Note: the PDK is modified. The flow below ran on IHP SG13G2 with a modified .lib file, in which the cells' delays, pin capacitances and power were randomly rescaled. The results are therefore not those of the original IHP SG13G2. The other PDK files (.lef, .gds, wire RC) are unchanged.

[config.mk]
export PLATFORM = ihp-sg13g2
export DESIGN_NAME = ysyx_23060184_ifetch_axi_flat
export DESIGN_NICKNAME = d
export VERILOG_FILES = /design/src/rtl/ysyx_23060184_ifetch_axi_if.sv /design/src/rtl/ysyx_23060184_ifetch_axi.sv /design/src/flat_wrapper.sv
export SDC_FILE = /design/constraint.sdc
export NUM_CORES = 1
export LEC_CHECK = 0
export BUFFER_PORTS_ARGS = -buffer_cell sg13g2_buf_2
export CORE_MARGIN = 22
export CORE_UTILIZATION = 57
export DETAILED_ROUTE_END_ITERATION = 10
export LIB_FILES = /design/modified/sg13g2_stdcell_typ_1p20V_25C.lib
export PLACE_DENSITY = 0.81
export SETUP_SLACK_MARGIN = 0.02
export SLEW_MARGIN = 15
export SYNTH_ARGS = -nofsm -noshare
export SYNTH_HDL_FRONTEND = slang
export SYNTH_SLANG_ARGS = --single-unit
[constraint.sdc]
create_clock -name clk -period 2.6 [get_ports clk]
set_input_delay 0.26 -clock clk [delete_from_list [all_inputs] [get_ports clk]]
set_output_delay 0.26 -clock clk [all_outputs]
set_load 0.005 [all_outputs]
[src/rtl/ysyx_23060184_ifetch_axi_if.sv]
// AXI4 read-address/read-data bus plus arbiter request/grant, as seen by the
// instruction-fetch master.
interface ysyx_23060184_ifetch_axi_if #(
   parameter int unsigned DATA_WIDTH = 32,
   parameter int unsigned ADDR_WIDTH = 32,
   parameter int unsigned ID_WIDTH   = 4
);
   logic                  grant;
   logic                  irequest;
   logic [ADDR_WIDTH-1:0] araddr;
   logic                  arvalid;
   logic                  arready;
   logic [ID_WIDTH-1:0]   arid;
   logic [7:0]            arlen;
   logic [2:0]            arsize;
   logic [1:0]            arburst;
   logic [DATA_WIDTH-1:0] rdata;
   logic [1:0]            rresp;
   logic                  rvalid;
   logic                  rlast;
   logic                  rready;

   modport master (
      input  grant, arready, rdata, rresp, rvalid, rlast,
      output irequest, araddr, arvalid, arid, arlen, arsize, arburst, rready
   );

   modport slave (
      output grant, arready, rdata, rresp, rvalid, rlast,
      input  irequest, araddr, arvalid, arid, arlen, arsize, arburst, rready
   );
endinterface

[src/rtl/ysyx_23060184_ifetch_axi.sv]
// Instruction fetch unit: one-line fetch buffer refilled by AXI4 INCR bursts,
// with redirect flush (draining any started burst), fence.i invalidate and fault reporting.
module ysyx_23060184_ifetch_axi #(
   parameter int unsigned DATA_WIDTH = 32,
   parameter int unsigned ADDR_WIDTH = 32,
   parameter int unsigned ID_WIDTH   = 4,
   parameter int unsigned FETCH_ID   = 0,
   parameter int unsigned BURST_LEN  = 4
) (
   input  logic                  clk,
   input  logic                  resetn,
   input  logic [ADDR_WIDTH-1:0] pc,
   input  logic                  pc_valid,
   output logic                  pc_ready,
   output logic [DATA_WIDTH-1:0] inst,
   output logic                  inst_valid,
   input  logic                  inst_ready,
   output logic                  inst_fault,
   input  logic                  flush,
   input  logic                  invalidate,
   ysyx_23060184_ifetch_axi_if.master bus
);

   localparam int unsigned OFF   = $clog2(BURST_LEN) + 2;
   localparam int unsigned IDX_W = (BURST_LEN > 1) ? $clog2(BURST_LEN) : 1;
   localparam int unsigned TAG_W = ADDR_WIDTH - OFF;
   localparam logic [IDX_W-1:0] IDX_MASK = IDX_W'(BURST_LEN - 1);

   typedef enum logic [2:0] {StIdle, StReq, StData, StResp, StDrain} state_e;

   state_e                state_q;
   logic [DATA_WIDTH-1:0] line_q [BURST_LEN];
   logic [TAG_W-1:0]      tag_q;
   logic                  line_valid_q;
   logic [IDX_W-1:0]      beat_q;
   logic [IDX_W-1:0]      idx_q;
   logic                  err_q;
   logic                  flush_pend_q;

   logic                  pc_ready_q;
   logic                  inst_valid_q;
   logic                  inst_fault_q;
   logic [DATA_WIDTH-1:0] inst_q;
   logic                  irequest_q;
   logic                  arvalid_q;
   logic                  rready_q;
   logic [ADDR_WIDTH-1:0] araddr_q;

   logic [TAG_W-1:0] pc_tag;
   logic [IDX_W-1:0] pc_idx;
   logic             pc_hit;
   logic             ar_fire;
   logic             beat_fire;
   logic             beat_err;
   logic             unused_pc;

   assign pc_tag    = pc[ADDR_WIDTH-1:OFF];
   assign pc_idx    = pc[IDX_W+1:2] & IDX_MASK;
   assign unused_pc = ^pc[1:0];
   // A same-cycle invalidate wins over a hit.
   assign pc_hit    = line_valid_q && !invalidate && (pc_tag == tag_q);
   assign ar_fire   = bus.grant && arvalid_q && bus.arready;
   assign beat_fire = bus.grant && bus.rvalid && rready_q;
   assign beat_err  = bus.rresp != 2'b00;

   assign pc_ready     = pc_ready_q;
   assign inst         = inst_q;
   assign inst_valid   = inst_valid_q;
   assign inst_fault   = inst_fault_q;
   assign bus.irequest = irequest_q;
   assign bus.araddr   = araddr_q;
   assign bus.arvalid  = arvalid_q;
   assign bus.rready   = rready_q;
   assign bus.arid     = ID_WIDTH'(FETCH_ID);
   assign bus.arlen    = 8'(BURST_LEN - 1);
   assign bus.arsize   = 3'b010;
   assign bus.arburst  = 2'b01;

   always_ff @(posedge clk) begin
      if (resetn && state_q == StData && beat_fire) begin
         line_q[beat_q] <= bus.rdata;
      end
   end

   always_ff @(posedge clk) begin
      if (!resetn) begin
         state_q      <= StIdle;
         tag_q        <= '0;
         line_valid_q <= 1'b0;
         beat_q       <= '0;
         idx_q        <= '0;
         err_q        <= 1'b0;
         flush_pend_q <= 1'b0;
         pc_ready_q   <= 1'b1;
         inst_valid_q <= 1'b0;
         inst_fault_q <= 1'b0;
         inst_q       <= '0;
         irequest_q   <= 1'b0;
         arvalid_q    <= 1'b0;
         rready_q     <= 1'b0;
         araddr_q     <= '0;
      end else begin
         unique case (state_q)
            StIdle: begin
               if (pc_valid && !flush) begin
                  idx_q      <= pc_idx;
                  pc_ready_q <= 1'b0;
                  if (pc_hit) begin
                     inst_q       <= line_q[pc_idx];
                     inst_valid_q <= 1'b1;
                     inst_fault_q <= 1'b0;
                     state_q      <= StResp;
                  end else begin
                     araddr_q   <= {pc_tag, {OFF{1'b0}}};
                     arvalid_q  <= 1'b1;
                     irequest_q <= 1'b1;
                     state_q    <= StReq;
                  end
               end
            end
            StReq: begin
               // AR cannot be withdrawn once offered; a flush here only redirects to drain.
               if (ar_fire) begin
                  arvalid_q    <= 1'b0;
                  rready_q     <= 1'b1;
                  line_valid_q <= 1'b0;
                  tag_q        <= araddr_q[ADDR_WIDTH-1:OFF];
                  beat_q       <= '0;
                  err_q        <= 1'b0;
                  flush_pend_q <= 1'b0;
                  state_q      <= (flush || flush_pend_q) ? StDrain : StData;
               end else if (flush) begin
                  flush_pend_q <= 1'b1;
               end
            end
            StData: begin
               if (beat_fire) begin
                  if (beat_q == idx_q) inst_q <= bus.rdata;
                  beat_q <= (beat_q + 1'b1) & IDX_MASK;
                  if (beat_err) err_q <= 1'b1;
               end
               if (beat_fire && bus.rlast) begin
                  beat_q     <= '0;
                  rready_q   <= 1'b0;
                  irequest_q <= 1'b0;
                  if (flush) begin
                     err_q      <= 1'b0;
                     pc_ready_q <= 1'b1;
                     state_q    <= StIdle;
                  end else begin
                     line_valid_q <= !(err_q || beat_err);
                     inst_valid_q <= 1'b1;
                     inst_fault_q <= err_q || beat_err;
                     state_q      <= StResp;
                  end
               end else if (flush) begin
                  err_q   <= 1'b0;
                  beat_q  <= '0;
                  state_q <= StDrain;
               end
            end
            StResp: begin
               if (flush || inst_ready) begin
                  inst_valid_q <= 1'b0;
                  inst_fault_q <= 1'b0;
                  err_q        <= 1'b0;
                  pc_ready_q   <= 1'b1;
                  state_q      <= StIdle;
               end
            end
            StDrain: begin
               if (beat_fire && bus.rlast) begin
                  rready_q   <= 1'b0;
                  irequest_q <= 1'b0;
                  pc_ready_q <= 1'b1;
                  state_q    <= StIdle;
               end
            end
            default: state_q <= StIdle;
         endcase
         if (invalidate) line_valid_q <= 1'b0;
      end
   end

endmodule
[src/flat_wrapper.sv]
// flat-port wrapper written by rule: the top's interface ports become plain ports
module ysyx_23060184_ifetch_axi_flat 
#(
   parameter int unsigned DATA_WIDTH = 32,
   parameter int unsigned ADDR_WIDTH = 32,
   parameter int unsigned ID_WIDTH   = 4,
   parameter int unsigned FETCH_ID   = 0,
   parameter int unsigned BURST_LEN  = 4
)
  (clk, resetn, pc, pc_valid, pc_ready, inst, inst_valid, inst_ready, inst_fault, flush, invalidate, bus_grant, bus_arready, bus_rdata, bus_rresp, bus_rvalid, bus_rlast, bus_irequest, bus_araddr, bus_arvalid, bus_arid, bus_arlen, bus_arsize, bus_arburst, bus_rready);
  ysyx_23060184_ifetch_axi_if #(.DATA_WIDTH(DATA_WIDTH), .ADDR_WIDTH(ADDR_WIDTH), .ID_WIDTH(ID_WIDTH)) bus_i ();
  input  logic clk;
  input  logic resetn;
  input  logic [ADDR_WIDTH-1:0] pc;
  input  logic pc_valid;
  output logic pc_ready;
  output logic [DATA_WIDTH-1:0] inst;
  output logic inst_valid;
  input  logic inst_ready;
  output logic inst_fault;
  input  logic flush;
  input  logic invalidate;
  input wire logic [$bits(bus_i.grant)-1:0] bus_grant;
  input wire logic [$bits(bus_i.arready)-1:0] bus_arready;
  input wire logic [$bits(bus_i.rdata)-1:0] bus_rdata;
  input wire logic [$bits(bus_i.rresp)-1:0] bus_rresp;
  input wire logic [$bits(bus_i.rvalid)-1:0] bus_rvalid;
  input wire logic [$bits(bus_i.rlast)-1:0] bus_rlast;
  output wire logic [$bits(bus_i.irequest)-1:0] bus_irequest;
  output wire logic [$bits(bus_i.araddr)-1:0] bus_araddr;
  output wire logic [$bits(bus_i.arvalid)-1:0] bus_arvalid;
  output wire logic [$bits(bus_i.arid)-1:0] bus_arid;
  output wire logic [$bits(bus_i.arlen)-1:0] bus_arlen;
  output wire logic [$bits(bus_i.arsize)-1:0] bus_arsize;
  output wire logic [$bits(bus_i.arburst)-1:0] bus_arburst;
  output wire logic [$bits(bus_i.rready)-1:0] bus_rready;
  assign bus_i.grant = bus_grant;
  assign bus_i.arready = bus_arready;
  assign bus_i.rdata = bus_rdata;
  assign bus_i.rresp = bus_rresp;
  assign bus_i.rvalid = bus_rvalid;
  assign bus_i.rlast = bus_rlast;
  assign bus_irequest = bus_i.irequest;
  assign bus_araddr = bus_i.araddr;
  assign bus_arvalid = bus_i.arvalid;
  assign bus_arid = bus_i.arid;
  assign bus_arlen = bus_i.arlen;
  assign bus_arsize = bus_i.arsize;
  assign bus_arburst = bus_i.arburst;
  assign bus_rready = bus_i.rready;
  ysyx_23060184_ifetch_axi #(.DATA_WIDTH(DATA_WIDTH), .ADDR_WIDTH(ADDR_WIDTH), .ID_WIDTH(ID_WIDTH), .FETCH_ID(FETCH_ID), .BURST_LEN(BURST_LEN)) u_core (.clk(clk), .resetn(resetn), .pc(pc), .pc_valid(pc_valid), .pc_ready(pc_ready), .inst(inst), .inst_valid(inst_valid), .inst_ready(inst_ready), .inst_fault(inst_fault), .flush(flush), .invalidate(invalidate), .bus(bus_i));
endmodule
[ihp-sg13g2_excerpts/config.mk]
# Excerpt of ihp-sg13g2/config.mk
# A value set with ?= is a default, which the design's own settings replace.
export DONT_USE_CELLS += \
sg13g2_lgcp_1 \
sg13g2_sighold \
sg13g2_slgcp_1 \
sg13g2_dfrbp_2
export IO_PLACER_V ?= Metal2
export IO_PLACER_H ?= Metal3
export CORE_MARGIN ?= 17.5
export PLACE_DENSITY ?= 0.65
export MIN_ROUTING_LAYER    ?= Metal2
export MAX_ROUTING_LAYER    ?= Metal5
[ihp-sg13g2_excerpts/tech.lef]
# Excerpt of ihp-sg13g2/lef/sg13g2_tech.lef
LAYER Metal1
  TYPE ROUTING ;
  DIRECTION HORIZONTAL ;
  PITCH 0.42 ;
  WIDTH 0.16 ;
END Metal1
LAYER Metal2
  TYPE ROUTING ;
  DIRECTION VERTICAL ;
  PITCH 0.48 ;
  WIDTH 0.20 ;
END Metal2
LAYER Metal3
  TYPE ROUTING ;
  DIRECTION HORIZONTAL ;
  PITCH 0.42 ;
  WIDTH 0.20 ;
END Metal3
LAYER Metal4
  TYPE ROUTING ;
  DIRECTION VERTICAL ;
  PITCH 0.48 ;
  WIDTH 0.20 ;
END Metal4
LAYER Metal5
  TYPE ROUTING ;
  DIRECTION HORIZONTAL ;
  PITCH 0.42 ;
  WIDTH 0.20 ;
END Metal5
# Excerpt of ihp-sg13g2/lef/sg13g2_stdcell.lef
SITE CoreSite
  CLASS CORE ;
  SIZE 0.48 BY 3.78 ;
END CoreSite
[ihp-sg13g2_excerpts/setRC.tcl]
# Excerpt of ihp-sg13g2/setRC.tcl
# Resistance in kohm and capacitance in pF, per um of wire. Final timing uses extracted values instead.
set_layer_rc -layer Metal2 -resistance 2.53519E-03 -capacitance 1.69121E-04
set_layer_rc -layer Metal3 -resistance 1.54329E-03 -capacitance 1.82832E-04
set_layer_rc -layer Metal4 -resistance 6.31424E-04 -capacitance 1.66454E-04
set_layer_rc -layer Metal5 -resistance 6.84051E-04 -capacitance 8.57431E-05
set_wire_rc -signal -resistance 2.07259E-03 -capacitance 1.73072E-04
set_wire_rc -clock -resistance 2.48603E-03 -capacitance 1.44812E-04
[ihp-sg13g2_excerpts/modified/cells.lib]
/* modified .lib (not the original values) */
/* Excerpt of the modified library that the flow read. It holds, for a selection of cell families,
   the type with the most total area after synthesis of run 1. Some cells of the worst setup path
   after layout of run 1 are included. Some of that path's arcs have their delay table, with only
   the index points near the path's slews and loads. Where several tables fit an arc's edges, the
   slowest sets its delay; tables that set no delay on this path are left out. Further tables are
   examples, with their first few index points only. Other cells, attributes and tables are omitted.
   */
/* /design/modified/sg13g2_stdcell_typ_1p20V_25C.lib (modified) */
library (sg13g2_stdcell_typ_1p20V_25C) {
  delay_model : table_lookup;
  capacitive_load_unit (1,pf);
  leakage_power_unit : "1pW";
  time_unit : "1ns";
  voltage_unit : "1V";
  nom_voltage : 1.2;
  power_lut_template (POWER_7x7ds1) {
    variable_1 : input_transition_time;
    variable_2 : total_output_net_capacitance;
  }
  lu_table_template (TIMING_DELAY_7x7ds1) {
    variable_1 : input_net_transition;
    variable_2 : total_output_net_capacitance;
  }
  power_lut_template (passive_POWER_7x1ds1) {
    variable_1 : input_transition_time;
  }
  cell (sg13g2_a21oi_1) {
    area : 9.072;
    cell_leakage_power : 91.5816;
    pin (Y) {
      direction : "output";
      function : "!((A1*A2)+B1)";
      max_capacitance : 0.3;
      timing () {
        related_pin : "A1";
        timing_sense : negative_unate;
        timing_type : combinational;
        cell_rise (TIMING_DELAY_7x7ds1) {
          index_1 ("0.0186, 0.0966");
          index_2 ("0.001, 0.0234, 0.039");
          values ( \
            "0.0356518, 0.135814, 0.204239", \
            "0.0552123, 0.160483, 0.22923" \
          );
        }
      }
    }
    pin (A1) {
      direction : "input";
      capacitance : 0.00337559;
      rise_capacitance : 0.00334423;
      fall_capacitance : 0.00340695;
    }
    pin (A2) {
      direction : "input";
      capacitance : 0.00341543;
      rise_capacitance : 0.00346732;
      fall_capacitance : 0.00336354;
    }
    pin (B1) {
      direction : "input";
      capacitance : 0.00322368;
      rise_capacitance : 0.00330266;
      fall_capacitance : 0.00314472;
    }
  }
  cell (sg13g2_and2_1) {
    area : 9.072;
    cell_leakage_power : 107.336;
    pin (X) {
      direction : "output";
      function : "(A*B)";
      max_capacitance : 0.3;
      timing () {
        related_pin : "A";
        timing_sense : positive_unate;
        timing_type : combinational;
        cell_rise (TIMING_DELAY_7x7ds1) {
          index_1 ("0.0186, 0.0966");
          index_2 ("0.001, 0.0234");
          values ( \
            "0.0596677, 0.121574", \
            "0.0886385, 0.151421" \
          );
        }
      }
    }
    pin (A) {
      direction : "input";
      capacitance : 0.00200862;
      rise_capacitance : 0.00201005;
      fall_capacitance : 0.00200718;
    }
    pin (B) {
      direction : "input";
      capacitance : 0.00200353;
      rise_capacitance : 0.00204571;
      fall_capacitance : 0.00196136;
    }
  }
  cell (sg13g2_buf_1) {
    area : 7.2576;
    cell_leakage_power : 113.627;
    pin (X) {
      direction : "output";
      function : "A";
      max_capacitance : 0.3;
      timing () {
        related_pin : "A";
        timing_sense : positive_unate;
        timing_type : combinational;
        cell_rise (TIMING_DELAY_7x7ds1) {
          index_1 ("0.0966, 0.174, 0.3294");
          index_2 ("0.039, 0.0648");
          values ( \
            "0.121511, 0.166755", \
            "0.135036, 0.180356", \
            "0.155097, 0.200212" \
          );
        }
      }
    }
    pin (A) {
      direction : "input";
      capacitance : 0.00201442;
      rise_capacitance : 0.00204053;
      fall_capacitance : 0.0019883;
    }
  }
  cell (sg13g2_dfrbpq_1) {
    area : 48.9888;
    cell_leakage_power : 372.677;
    pin (Q) {
      direction : "output";
      function : "IQ";
      max_capacitance : 0.3;
      timing () {
        related_pin : "CLK";
        timing_sense : non_unate;
        timing_type : rising_edge;
        cell_rise (TIMING_DELAY_7x7ds1) {
          index_1 ("0.0186, 0.0966, 0.174");
          index_2 ("0.001, 0.0234, 0.039");
          values ( \
            "0.107855, 0.152874, 0.182762", \
            "0.133779, 0.179194, 0.209162", \
            "0.151491, 0.196822, 0.226783" \
          );
        }
      }
    }
    pin (CLK) {
      direction : "input";
      capacitance : 0.00246502;
      rise_capacitance : 0.00264272;
      fall_capacitance : 0.00225769;
      internal_power () {
        rise_power (passive_POWER_7x1ds1) {
          index_1 ("0.0186, 0.0966");
          values ( \
            "0.0141399, 0.0136454" \
          );
        }
      }
    }
    pin (D) {
      direction : "input";
      capacitance : 0.00126346;
      rise_capacitance : 0.00125448;
      fall_capacitance : 0.00127245;
    }
    pin (RESET_B) {
      direction : "input";
      capacitance : 0.00452713;
      rise_capacitance : 0.00453597;
      fall_capacitance : 0.00451976;
    }
    ff (IQ,IQN) {
      clear : "RESET_B'";
      clocked_on : "CLK";
      next_state : "D";
    }
  }
  cell (sg13g2_inv_1) {
    area : 5.4432;
    cell_leakage_power : 85.0543;
    pin (Y) {
      direction : "output";
      function : "!(A)";
      max_capacitance : 0.3;
      timing () {
        related_pin : "A";
        timing_sense : negative_unate;
        timing_type : combinational;
        cell_rise (TIMING_DELAY_7x7ds1) {
          index_1 ("0.0186, 0.0966");
          index_2 ("0.001, 0.0234");
          values ( \
            "0.0143953, 0.0594278", \
            "0.0278834, 0.0891653" \
          );
        }
      }
    }
    pin (A) {
      direction : "input";
      capacitance : 0.00226529;
      rise_capacitance : 0.00230617;
      fall_capacitance : 0.00222441;
    }
  }
  cell (sg13g2_mux2_1) {
    area : 18.144;
    cell_leakage_power : 369.509;
    pin (X) {
      direction : "output";
      function : "(!S*A0)+(S*A1)";
      max_capacitance : 0.3;
      timing () {
        related_pin : "S";
        timing_sense : negative_unate;
        timing_type : combinational;
        when : "(A0 * !A1)";
        cell_fall (TIMING_DELAY_7x7ds1) {
          index_1 ("0.0186, 0.0966, 0.174");
          index_2 ("0.001, 0.0234");
          values ( \
            "0.099797, 0.147372", \
            "0.123834, 0.171358", \
            "0.139152, 0.18659" \
          );
        }
      }
      internal_power () {
        related_pin : "S";
        rise_power (POWER_7x7ds1) {
          index_1 ("0.0186, 0.0966, 0.174");
          index_2 ("0.001, 0.0234");
          values ( \
            "0.0170643, 0.0177799", \
            "0.0168926, 0.0175719", \
            "0.016834, 0.0173801" \
          );
        }
      }
    }
    pin (A0) {
      direction : "input";
      capacitance : 0.00247469;
      rise_capacitance : 0.00251248;
      fall_capacitance : 0.00243689;
    }
    pin (A1) {
      direction : "input";
      capacitance : 0.0025673;
      rise_capacitance : 0.00260494;
      fall_capacitance : 0.00252966;
    }
    pin (S) {
      direction : "input";
      capacitance : 0.00449478;
      rise_capacitance : 0.00453597;
      fall_capacitance : 0.00445359;
    }
  }
  cell (sg13g2_nand2_1) {
    area : 7.2576;
    cell_leakage_power : 62.5591;
    pin (Y) {
      direction : "output";
      function : "!(A*B)";
      max_capacitance : 0.3;
      internal_power () {
        related_pin : "B";
        rise_power (POWER_7x7ds1) {
          index_1 ("0.0186, 0.0966, 0.174");
          index_2 ("0.001, 0.0234, 0.039");
          values ( \
            "0.00218669, 0.00235208, 0.00232441", \
            "0.00201568, 0.00219948, 0.00220531", \
            "0.0021461, 0.00213035, 0.00217195" \
          );
        }
      }
    }
    pin (A) {
      direction : "input";
      capacitance : 0.0031168;
      rise_capacitance : 0.00316185;
      fall_capacitance : 0.00307176;
    }
    pin (B) {
      direction : "input";
      capacitance : 0.00321637;
      rise_capacitance : 0.00334371;
      fall_capacitance : 0.00308902;
    }
  }
  cell (sg13g2_nand4_1) {
    area : 10.8864;
    pin (Y) {
      direction : "output";
      function : "!(A*B*C*D)";
      max_capacitance : 0.3;
      timing () {
        related_pin : "D";
        timing_sense : negative_unate;
        timing_type : combinational;
        cell_fall (TIMING_DELAY_7x7ds1) {
          index_1 ("0.0186, 0.0966");
          index_2 ("0.001, 0.0234");
          values ( \
            "0.072172, 0.226974", \
            "0.0946508, 0.252287" \
          );
        }
      }
    }
    pin (A) {
      direction : "input";
      capacitance : 0.00310071;
      rise_capacitance : 0.00313467;
      fall_capacitance : 0.00306675;
    }
    pin (B) {
      direction : "input";
      capacitance : 0.00325117;
      rise_capacitance : 0.00335554;
      fall_capacitance : 0.00314679;
    }
    pin (C) {
      direction : "input";
      capacitance : 0.0032714;
      rise_capacitance : 0.00338949;
      fall_capacitance : 0.0031533;
    }
    pin (D) {
      direction : "input";
      capacitance : 0.00323929;
      rise_capacitance : 0.00337097;
      fall_capacitance : 0.00310761;
    }
  }
  cell (sg13g2_nor3_1) {
    area : 9.072;
    cell_leakage_power : 78.9198;
    pin (Y) {
      direction : "output";
      function : "!(A+B+C)";
      max_capacitance : 0.3;
    }
    pin (A) {
      direction : "input";
      capacitance : 0.00267977;
      rise_capacitance : 0.00264342;
      fall_capacitance : 0.00271612;
    }
    pin (B) {
      direction : "input";
      capacitance : 0.00268981;
      rise_capacitance : 0.00268126;
      fall_capacitance : 0.00269837;
    }
    pin (C) {
      direction : "input";
      capacitance : 0.0025799;
      rise_capacitance : 0.0026488;
      fall_capacitance : 0.00251099;
    }
  }
  cell (sg13g2_nor4_2) {
    area : 21.7728;
    pin (Y) {
      direction : "output";
      function : "!(A+B+C+D)";
      max_capacitance : 0.6;
      timing () {
        related_pin : "A";
        timing_sense : negative_unate;
        timing_type : combinational;
        cell_rise (TIMING_DELAY_7x7ds1) {
          index_1 ("0.0966, 0.174, 0.3294, 0.6408");
          index_2 ("0.001, 0.0468");
          values ( \
            "0.101128, 0.304969", \
            "0.113452, 0.319424", \
            "0.130193, 0.344821", \
            "0.149655, 0.387502" \
          );
        }
      }
    }
    pin (A) {
      direction : "input";
      capacitance : 0.0051254;
      rise_capacitance : 0.00506619;
      fall_capacitance : 0.00518461;
    }
    pin (B) {
      direction : "input";
      capacitance : 0.00508827;
      rise_capacitance : 0.00507283;
      fall_capacitance : 0.00510371;
    }
    pin (C) {
      direction : "input";
      capacitance : 0.00504813;
      rise_capacitance : 0.00507313;
      fall_capacitance : 0.00502313;
    }
    pin (D) {
      direction : "input";
      capacitance : 0.00492523;
      rise_capacitance : 0.00508963;
      fall_capacitance : 0.00476084;
    }
  }
  cell (sg13g2_o21ai_1) {
    area : 9.072;
    cell_leakage_power : 97.5128;
    pin (Y) {
      direction : "output";
      function : "!((A1+A2)*B1)";
      max_capacitance : 0.3;
      timing () {
        related_pin : "A2";
        timing_sense : negative_unate;
        timing_type : combinational;
        cell_rise (TIMING_DELAY_7x7ds1) {
          index_1 ("0.0186, 0.0966");
          index_2 ("0.039, 0.0648, 0.108");
          values ( \
            "0.197479, 0.305676, 0.486325", \
            "0.219427, 0.327696, 0.508761" \
          );
        }
      }
    }
    pin (A1) {
      direction : "input";
      capacitance : 0.003911;
      rise_capacitance : 0.00401845;
      fall_capacitance : 0.00380355;
    }
    pin (A2) {
      direction : "input";
      capacitance : 0.0038751;
      rise_capacitance : 0.00409195;
      fall_capacitance : 0.00365825;
    }
    pin (B1) {
      direction : "input";
      capacitance : 0.00372317;
      rise_capacitance : 0.00382756;
      fall_capacitance : 0.00361878;
    }
  }
  cell (sg13g2_or3_1) {
    area : 12.7008;
    cell_leakage_power : 168.254;
    pin (X) {
      direction : "output";
      function : "(A+B+C)";
      max_capacitance : 0.3;
      timing () {
        related_pin : "A";
        timing_sense : positive_unate;
        timing_type : combinational;
        cell_rise (TIMING_DELAY_7x7ds1) {
          index_1 ("0.0186, 0.0966");
          index_2 ("0.001, 0.0234, 0.039");
          values ( \
            "0.0632653, 0.129553, 0.172389", \
            "0.103333, 0.170007, 0.212804" \
          );
        }
      }
    }
    pin (A) {
      direction : "input";
      capacitance : 0.0020235;
      rise_capacitance : 0.00203175;
      fall_capacitance : 0.00201525;
    }
    pin (B) {
      direction : "input";
      capacitance : 0.00197155;
      rise_capacitance : 0.00200022;
      fall_capacitance : 0.00194289;
    }
    pin (C) {
      direction : "input";
      capacitance : 0.0018744;
      rise_capacitance : 0.00194952;
      fall_capacitance : 0.00179929;
    }
  }
  cell (sg13g2_tiehi) {
    area : 7.2576;
    cell_leakage_power : 83.6152;
    pin (L_HI) {
      direction : "output";
      function : "1";
    }
  }
  cell (sg13g2_xnor2_1) {
    area : 14.5152;
    cell_leakage_power : 225.93;
    pin (Y) {
      direction : "output";
      function : "!(A^B)";
      max_capacitance : 0.3;
      timing () {
        related_pin : "A";
        timing_sense : positive_unate;
        timing_type : combinational;
        when : "B";
        cell_rise (TIMING_DELAY_7x7ds1) {
          index_1 ("0.0186, 0.0966");
          index_2 ("0.001, 0.0234");
          values ( \
            "0.0561521, 0.108495", \
            "0.0800107, 0.133112" \
          );
        }
      }
    }
    pin (A) {
      direction : "input";
      capacitance : 0.00500339;
      rise_capacitance : 0.00503293;
      fall_capacitance : 0.00497385;
    }
    pin (B) {
      direction : "input";
      capacitance : 0.0045286;
      rise_capacitance : 0.00454755;
      fall_capacitance : 0.00450964;
    }
  }
}
Results with the modified .lib:
Use of the excerpt's cells after synthesis of run 1.
Instances and area: dfrbpq_1 (count 232, total area 11365.4 um2); mux2_1 (count 159, total area 2884.9 um2); nand2_1 (count 157, total area 1139.4 um2); a21oi_1 (count 105, total area 952.6 um2); xnor2_1 (count 30, total area 435.5 um2); buf_1 (count 52, total area 377.4 um2); and2_1 (count 34, total area 308.4 um2); o21ai_1 (count 15, total area 136.1 um2); nand4_1 (count 10, total area 108.9 um2); nor3_1 (count 9, total area 81.6 um2); inv_1 (count 8, total area 43.5 um2); nor4_2 (count 2, total area 43.5 um2); or3_1 (count 2, total area 25.4 um2); tiehi (count 1, total area 7.3 um2); types not in the excerpt (24) (count 158, total area 2721.6 um2); total (count 974, total area 20631.5 um2).

Worst setup path after layout of run 1, arc by arc. Loads are pin plus wire capacitance. Wire resistance can move a delay away from a plain table lookup.

Path kind: input to register. Input arrival: 0.2600 ns.

Arcs: buf_2 (pins A->X, edge in and out rise->rise, input wire delay 0.0001 ns, slew at the input 0.0002 ns, load capacitance 0.0100 pF, cell delay 0.0384 ns); xnor2_1 (pins A->Y, edge in and out rise->rise, input wire delay 0.0001 ns, slew at the input 0.0192 ns, load capacitance 0.0046 pF, cell delay 0.0647 ns); nand4_1 (pins D->Y, edge in and out rise->fall, input wire delay 0.0000 ns, slew at the input 0.0522 ns, load capacitance 0.0169 pF, cell delay 0.1921 ns); nor4_2 (pins A->Y, edge in and out fall->rise, input wire delay 0.0005 ns, slew at the input 0.1851 ns, load capacitance 0.0281 pF, cell delay 0.2364 ns); nand2_1 (pins A->Y, edge in and out rise->fall, input wire delay 0.0007 ns, slew at the input 0.2118 ns, load capacitance 0.0063 pF, cell delay 0.0909 ns); o21ai_1 (pins A2->Y, edge in and out fall->rise, input wire delay 0.0001 ns, slew at the input 0.0672 ns, load capacitance 0.0460 pF, cell delay 0.2390 ns); buf_1 (pins A->X, edge in and out rise->rise, input wire delay 0.0004 ns, slew at the input 0.2874 ns, load capacitance 0.0439 pF, cell delay 0.1575 ns); buf_1 (pins A->X, edge in and out rise->rise, input wire delay 0.0013 ns, slew at the input 0.1163 ns, load capacitance 0.0412 pF, cell delay 0.1281 ns); mux2_1 (pins S->X, edge in and out rise->fall, input wire delay 0.0012 ns, slew at the input 0.1090 ns, load capacitance 0.0046 pF, cell delay 0.1339 ns).

Arrival time: 1.5453 ns. Data required time: 2.6814 ns. Setup slack: 1.1362 ns.

Results with the modified .lib:
==> flow_summary.ini, run 1 <==
[clock_tree]
clk_latency_ps = 160
cts_root_buf = buf_8
cts_tree = done
cts_buffer_depth = 3
h-tree-depth = 3
cts_hold_buf = 0
clkTransAtPathRegs_ps = 20
postCtsSetupRepairBufs = 0
cts_num_sinks = 232
cts_resized = 0
cts_buffers = 38

[timing]
setup_violations = 0
max_freq_mhz = 683.1
post-route-period-util_pct = 56.30
drv_fanout = 0
skew_ps = 5.810
maxSlewHeadroom_pct = 78.83
fin_setup_tns_ps = 0
worstMarginPinSlew_ps = 530.8
hold_viol_final = 0
rsz0062_at_grt = false
setup_slack_ps = 1136
timing.final.crit_period_ps = 1464
final_max_slew_viol_count = 0

[grt]
gr-total-overflow = 0
grt_pass1_wl_mm = 58.28
grt_pass1_vias = 8182
grtUsageTotal_pct = 9.043
antenna_found_initial = 0
grt_max_degree = 9

[power_and_ir_drop]
switchingPower_mw = 1.419
internal-power_mw = 9.858
powerDensity_nw_per_um2 = 452.4
power_leakage_nw = 1073
p_comb_share_pct = 7.4
peakVddDrop_mv = 5.485
swShare_pct = 12.58
clkPwrFrac_pct = 35.5
seq_power_share_pct = 57.1

[route]
wirelength_mm = 37.63
drtIter0Drc = 291
vias = 7719
drc_errors = 0
ant_nets = 0
wl_per_cell_um = 27.03
first_pass_iters = 4
avgViaCountPerCell = 5.545

[yosys]
synth.avg_cell_area_um2 = 21.18
synth-main-ff-cell = dfrbpq_1
synth_top_area_share_pct = 55.09
synth.distinct_cells = 38
seq_area_frac_synth_pct = 55.09
synth.most_common_cell = dfrbpq_1
ys_ff_latch = 232
synthCells = 974
yosysWarnings = 1
synth_area_leaders = dfrbpq_1 55%, mux2_1 14%, mux4_1 5.9%
synth_common_cells = 232 x dfrbpq_1, 159 x mux2_1, 157 x nand2_1
synth_top_area_cell = dfrbpq_1
synthesis.area_um2 = 20630

[final_layout]
antenna_cells = 0
layout-drive-gt1-share_pct = 13.94
nNetsFinal = 1467
syn2layout_area_growth_pct = 20.82

[placement]
gp_congestion = 0.5312
pre_cts_slack_ps = 959.7
port_buffers = 139
dpl.hpwl_mm = 29.00

[floorplan]
tapCellCount = 0
io_pins = 163
die_w_um = 234.3
row_count = 50
start_util_pct = 57.43
core-area_um2 = 35930
die_h_um = 234.3
die_area_um2 = 54870

[hold_path]
hp-class = flip-flop to flip-flop

[critical_path]
path_max_fanout = 6
worstPathArrival_ps = 1550
setup.worst_path.class = input pin to flip-flop
cp-end-kind = flip-flop
cp.required_ps = 2680
startpoint_type = input pin

[flow_run]
cap_violations = 0

[outcome]
outcome = finished, final reports clean
-- metal layers --
metal / global-route usage (%) / wire length (µm)
Metal4: 0.03209 / 678
Metal2: 23.18 / 20450
Metal5: 0 / 5
Metal3: 13.99 / 16500
-- metrics by stage --
stage          hold slack [ps]  std cells  instance area, µm²  total power [mW]  utilization [%]
3_3_place_gp             192.3       1351               23260             7.278            64.76
3_5_place_dp             193.4       1351               23260             7.293            64.76
4_1_cts                  196.3       1392               24930             11.29            69.39
5_1_grt                  208.6       1392               24930             11.51            69.39
6_report                 197.7       1392               24930             11.28            69.39
2_1_floorplan            183.1       1225               22450             7.069                -
-- cells by family (layout without fill, tap and decap cells) --
kind of cell	after synthesis	count (layout)	synth area share, %
multiplexers	193	193	20.09
other	2	253	0.07035
AO/OA/AOI/OAI	126	126	5.672
flip-flops	232	232	55.09
buffers and inverters	103	270	5.303
XOR/XNOR	30	30	2.111
AND/OR/NAND/NOR	288	288	11.67
-- worst max-delay path: stages --
cell and delay [ps]:
buf_2 40, xnor2_1 60, nand4_1 190, nor4_2 240, nand2_1 90, o21ai_1 240, buf_1 160, buf_1 130
mux2_1 130
-- area by class of cell --
class | instances | area [µm²]
clock buffer | 41 | 1664
fill | 1592 | 11000
inverter | 8 | 43.55
multi-input combinational | 637 | 8158
sequential | 232 | 11370
tie | 253 | 1836
timing repair buffer | 221 | 1862
-- worst paths after layout --
| kind | slack (ps) | cells after the start | from | end |
|---|---|---|---|---|
| hold reg to reg | 200 | 2 | u_core.err_q | u_core.err_q |
| hold / removal | 200 | 2 | u_core.err_q | u_core.err_q |
| setup reg to reg | 1140 | 7 | u_core.state_q[1] | u_core.line_q[0][12] |
| setup / recovery | 1140 | 9 | pc[18] | u_core.inst[17] |
-- flip-flops by register name, summed over array words and instances (netlist names), 2 cells and up --
name,cells
u_core.beat_q,2
u_core.state_q,3
u_core.tag_q,28
u_core.bus.araddr,28
u_core.idx_q,2
u_core.inst,32
u_core.line_q,128
-- power groups by stage --
stage	combinational, mW	clock (mW)	sequential [mW]
2_1_floorplan	0.624	0	6.45
3_3_place_gp	0.813	0	6.47
3_5_place_dp	0.826	0	6.47
4_1_cts	0.831	4.02	6.44
5_1_grt	0.913	4.15	6.45
6_report	0.838	4.00	6.44
-- placed cells by master (no fill, tap or decap), types with 3 or more instances in the layout --
cell      synthesis  final
nand4_1          10     10
nand2_1         157    157
mux4_1           32     32
nand3b_1          3      3
buf_16            3     32
buf_2            18    142
nand2b_1         33     33
nor2_1           11     11
mux2_1          159    159
dfrbpq_1        232    232
inv_1             8      8
buf_1            52     79
buf_8             6      9
nand3_1          15     15
tielo             1     17
a21oi_1         105    105
o21ai_1          15     15
nor2b_1           3      3
nor3_1            9      9
tiehi             1    236
and2_1           34     34
xnor2_1          30     30
nor3_2            3      3
Power figures use the tool's default switching activity.
==> run 2: changes to the inputs <==
Clock period 2.6 ns to 1.4 ns, I/O delays scaled along.
Results with the modified .lib:
==> flow_summary.ini, run 2 (synthesis gave the netlist of run 1 again) <==
[grt]
grtUsageTotal_pct = 9.094
antenna_found_initial = 0
grt_pass1_vias = 8213
grt_pass1_wl_mm = 58.13
gr-total-overflow = 0
grt_max_degree = 9

[critical_path]
reg2regPathDepth = 7
path_max_fanout = 8
reg2reg_slack_ps = 200
worstPathArrival_ps = 1280
cp-end-kind = flip-flop
startpoint_type = flip-flop
regToRegEndpoint = u_core.line_q[2][6]
cp.required_ps = 1480
reg2reg_from = u_core.state_q[2]
setup.worst_path.class = flip-flop to flip-flop

[final_layout]
syn2layout_area_growth_pct = 21.48
final_util_pct = 69.77
largest-register = u_core.line_q
layout_common_cells = 236 x tiehi, 232 x dfrbpq_1, 159 x mux2_1, 157 x nand2_1, 145 x buf_2
layout-drive-gt1-share_pct = 14.13
antenna_cells = 0
largest_register_ffs = 128
final_common_cell = tiehi
nNetsFinal = 1483

[clock_tree]
cts_root_buf = buf_8
cts_buffer_depth = 3
h-tree-depth = 3
cts_num_sinks = 232
postCtsSetupRepairBufs = 0
clkTransAtPathRegs_ps = 20
cts_tree = done
clk_latency_ps = 160
cts_buffers = 38
cts_hold_buf = 0
cts_resized = 0

[placement]
port_buffers = 139
pre_cts_slack_ps = 174.2
dpl.hpwl_mm = 29.15
gp_congestion = 0.5341

[hold_path]
hold_path_end = u_core.bus.araddr[21]
hp-class = input pin to flip-flop
whs_path_depth = 3
hold_start = pc[21]

[timing]
timing.final.crit_period_ps = 1196
setup_violations = 0
hold_viol_final = 0
max_freq_mhz = 836.0
drv_fanout = 0
maxSlewHeadroom_pct = 88.14
final_max_slew_viol_count = 0
skew_ps = 3.905
rsz0062_at_grt = false
post-route-period-util_pct = 85.44
fin_setup_tns_ps = 0
worstMarginPinSlew_ps = 297.4
setup_slack_ps = 203.9

[power_and_ir_drop]
powerDensity_nw_per_um2 = 836.9
power_leakage_nw = 1067
peakVddDrop_mv = 12.61

[floorplan]
io_pins = 163
row_count = 50
die_w_um = 234.3
die_h_um = 234.3
start_util_pct = 57.43
core-area_um2 = 35930
die_area_um2 = 54870
tapCellCount = 0

[route]
drtIter0Drc = 386
ant_nets = 0
first_pass_iters = 4
topRoutingLayerUsed = Metal4
wl_metal4_um = 567
metal2_length_mm = 21.02
drc_errors = 0
wirelength_mm = 37.88
vias = 7768
wl_per_cell_um = 26.90
wl_metal3_mm = 16.29
avgViaCountPerCell = 5.517

[outcome]
outcome = finished, final reports clean

[flow_run]
cap_violations = 0
==> run 2: worst max-delay path by stage <==
stage / start / endpoint / slack [ps] / cells after the start
floorplan: pc[24] / u_core.inst[0] / 490 / 8
finish: u_core.state_q[2] / u_core.line_q[2][6] / 200 / 7
global placement: pc[30] / u_core.inst[5] / 180 / 9
CTS: u_core.state_q[2] / u_core.inst[11] / 220 / 9
detailed placement: pc[30] / u_core.inst[0] / 170 / 9
global route: u_core.state_q[2] / u_core.inst[11] / 100 / 9
==> run 2: area by class of cell <==
type                            count  area (µm²)
Clock buffer                       41        1664
Inverter                            8       43.55
Sequential cell                   232       11370
Multi-Input combinational cell    637        8158
Fill cell                        1592       10860
Timing Repair Buffer              237        1998
Tie cell                          253        1836
==> run 2: stage by stage <==
| stage | power (mW) | cells | hold WS, ps | area (µm²) |
|---|---|---|---|---|
| floorplan | 13.13 | 1225 | 183.1 | 22450 |
| global placement | 13.54 | 1367 | 194.6 | 23400 |
| detailed placement | 13.57 | 1367 | 198.2 | 23400 |
| CTS | 21.00 | 1408 | 84.55 | 25060 |
| global route | 21.40 | 1408 | 84.01 | 25060 |
| finish | 20.98 | 1408 | 103.6 | 25060 |
==> run 2: critical path: stages, from the launching register on <==
cell and delay, ps:
dfrbpq_1 130, buf_1 100, nand2b_1 130, nand2b_1 120, nor3_2 90, nand3b_1 250, buf_1 170, mux2_1 130
==> run 2: power breakdown <==
group	total [mW]	internal (mW)	switching [mW]
clock network	7.43	5.66	1.77
registers	12.0	11.9	0.104
logic	1.59	0.804	0.786
total	21.0	18.3	2.66
==> run 2: per-layer routing <==
metal	GRT usage, %	up-vias
Metal1	-	4183
Metal2	23.49	3491
Metal3	13.81	94
Metal4	0.1765	0
Metal5	0	-
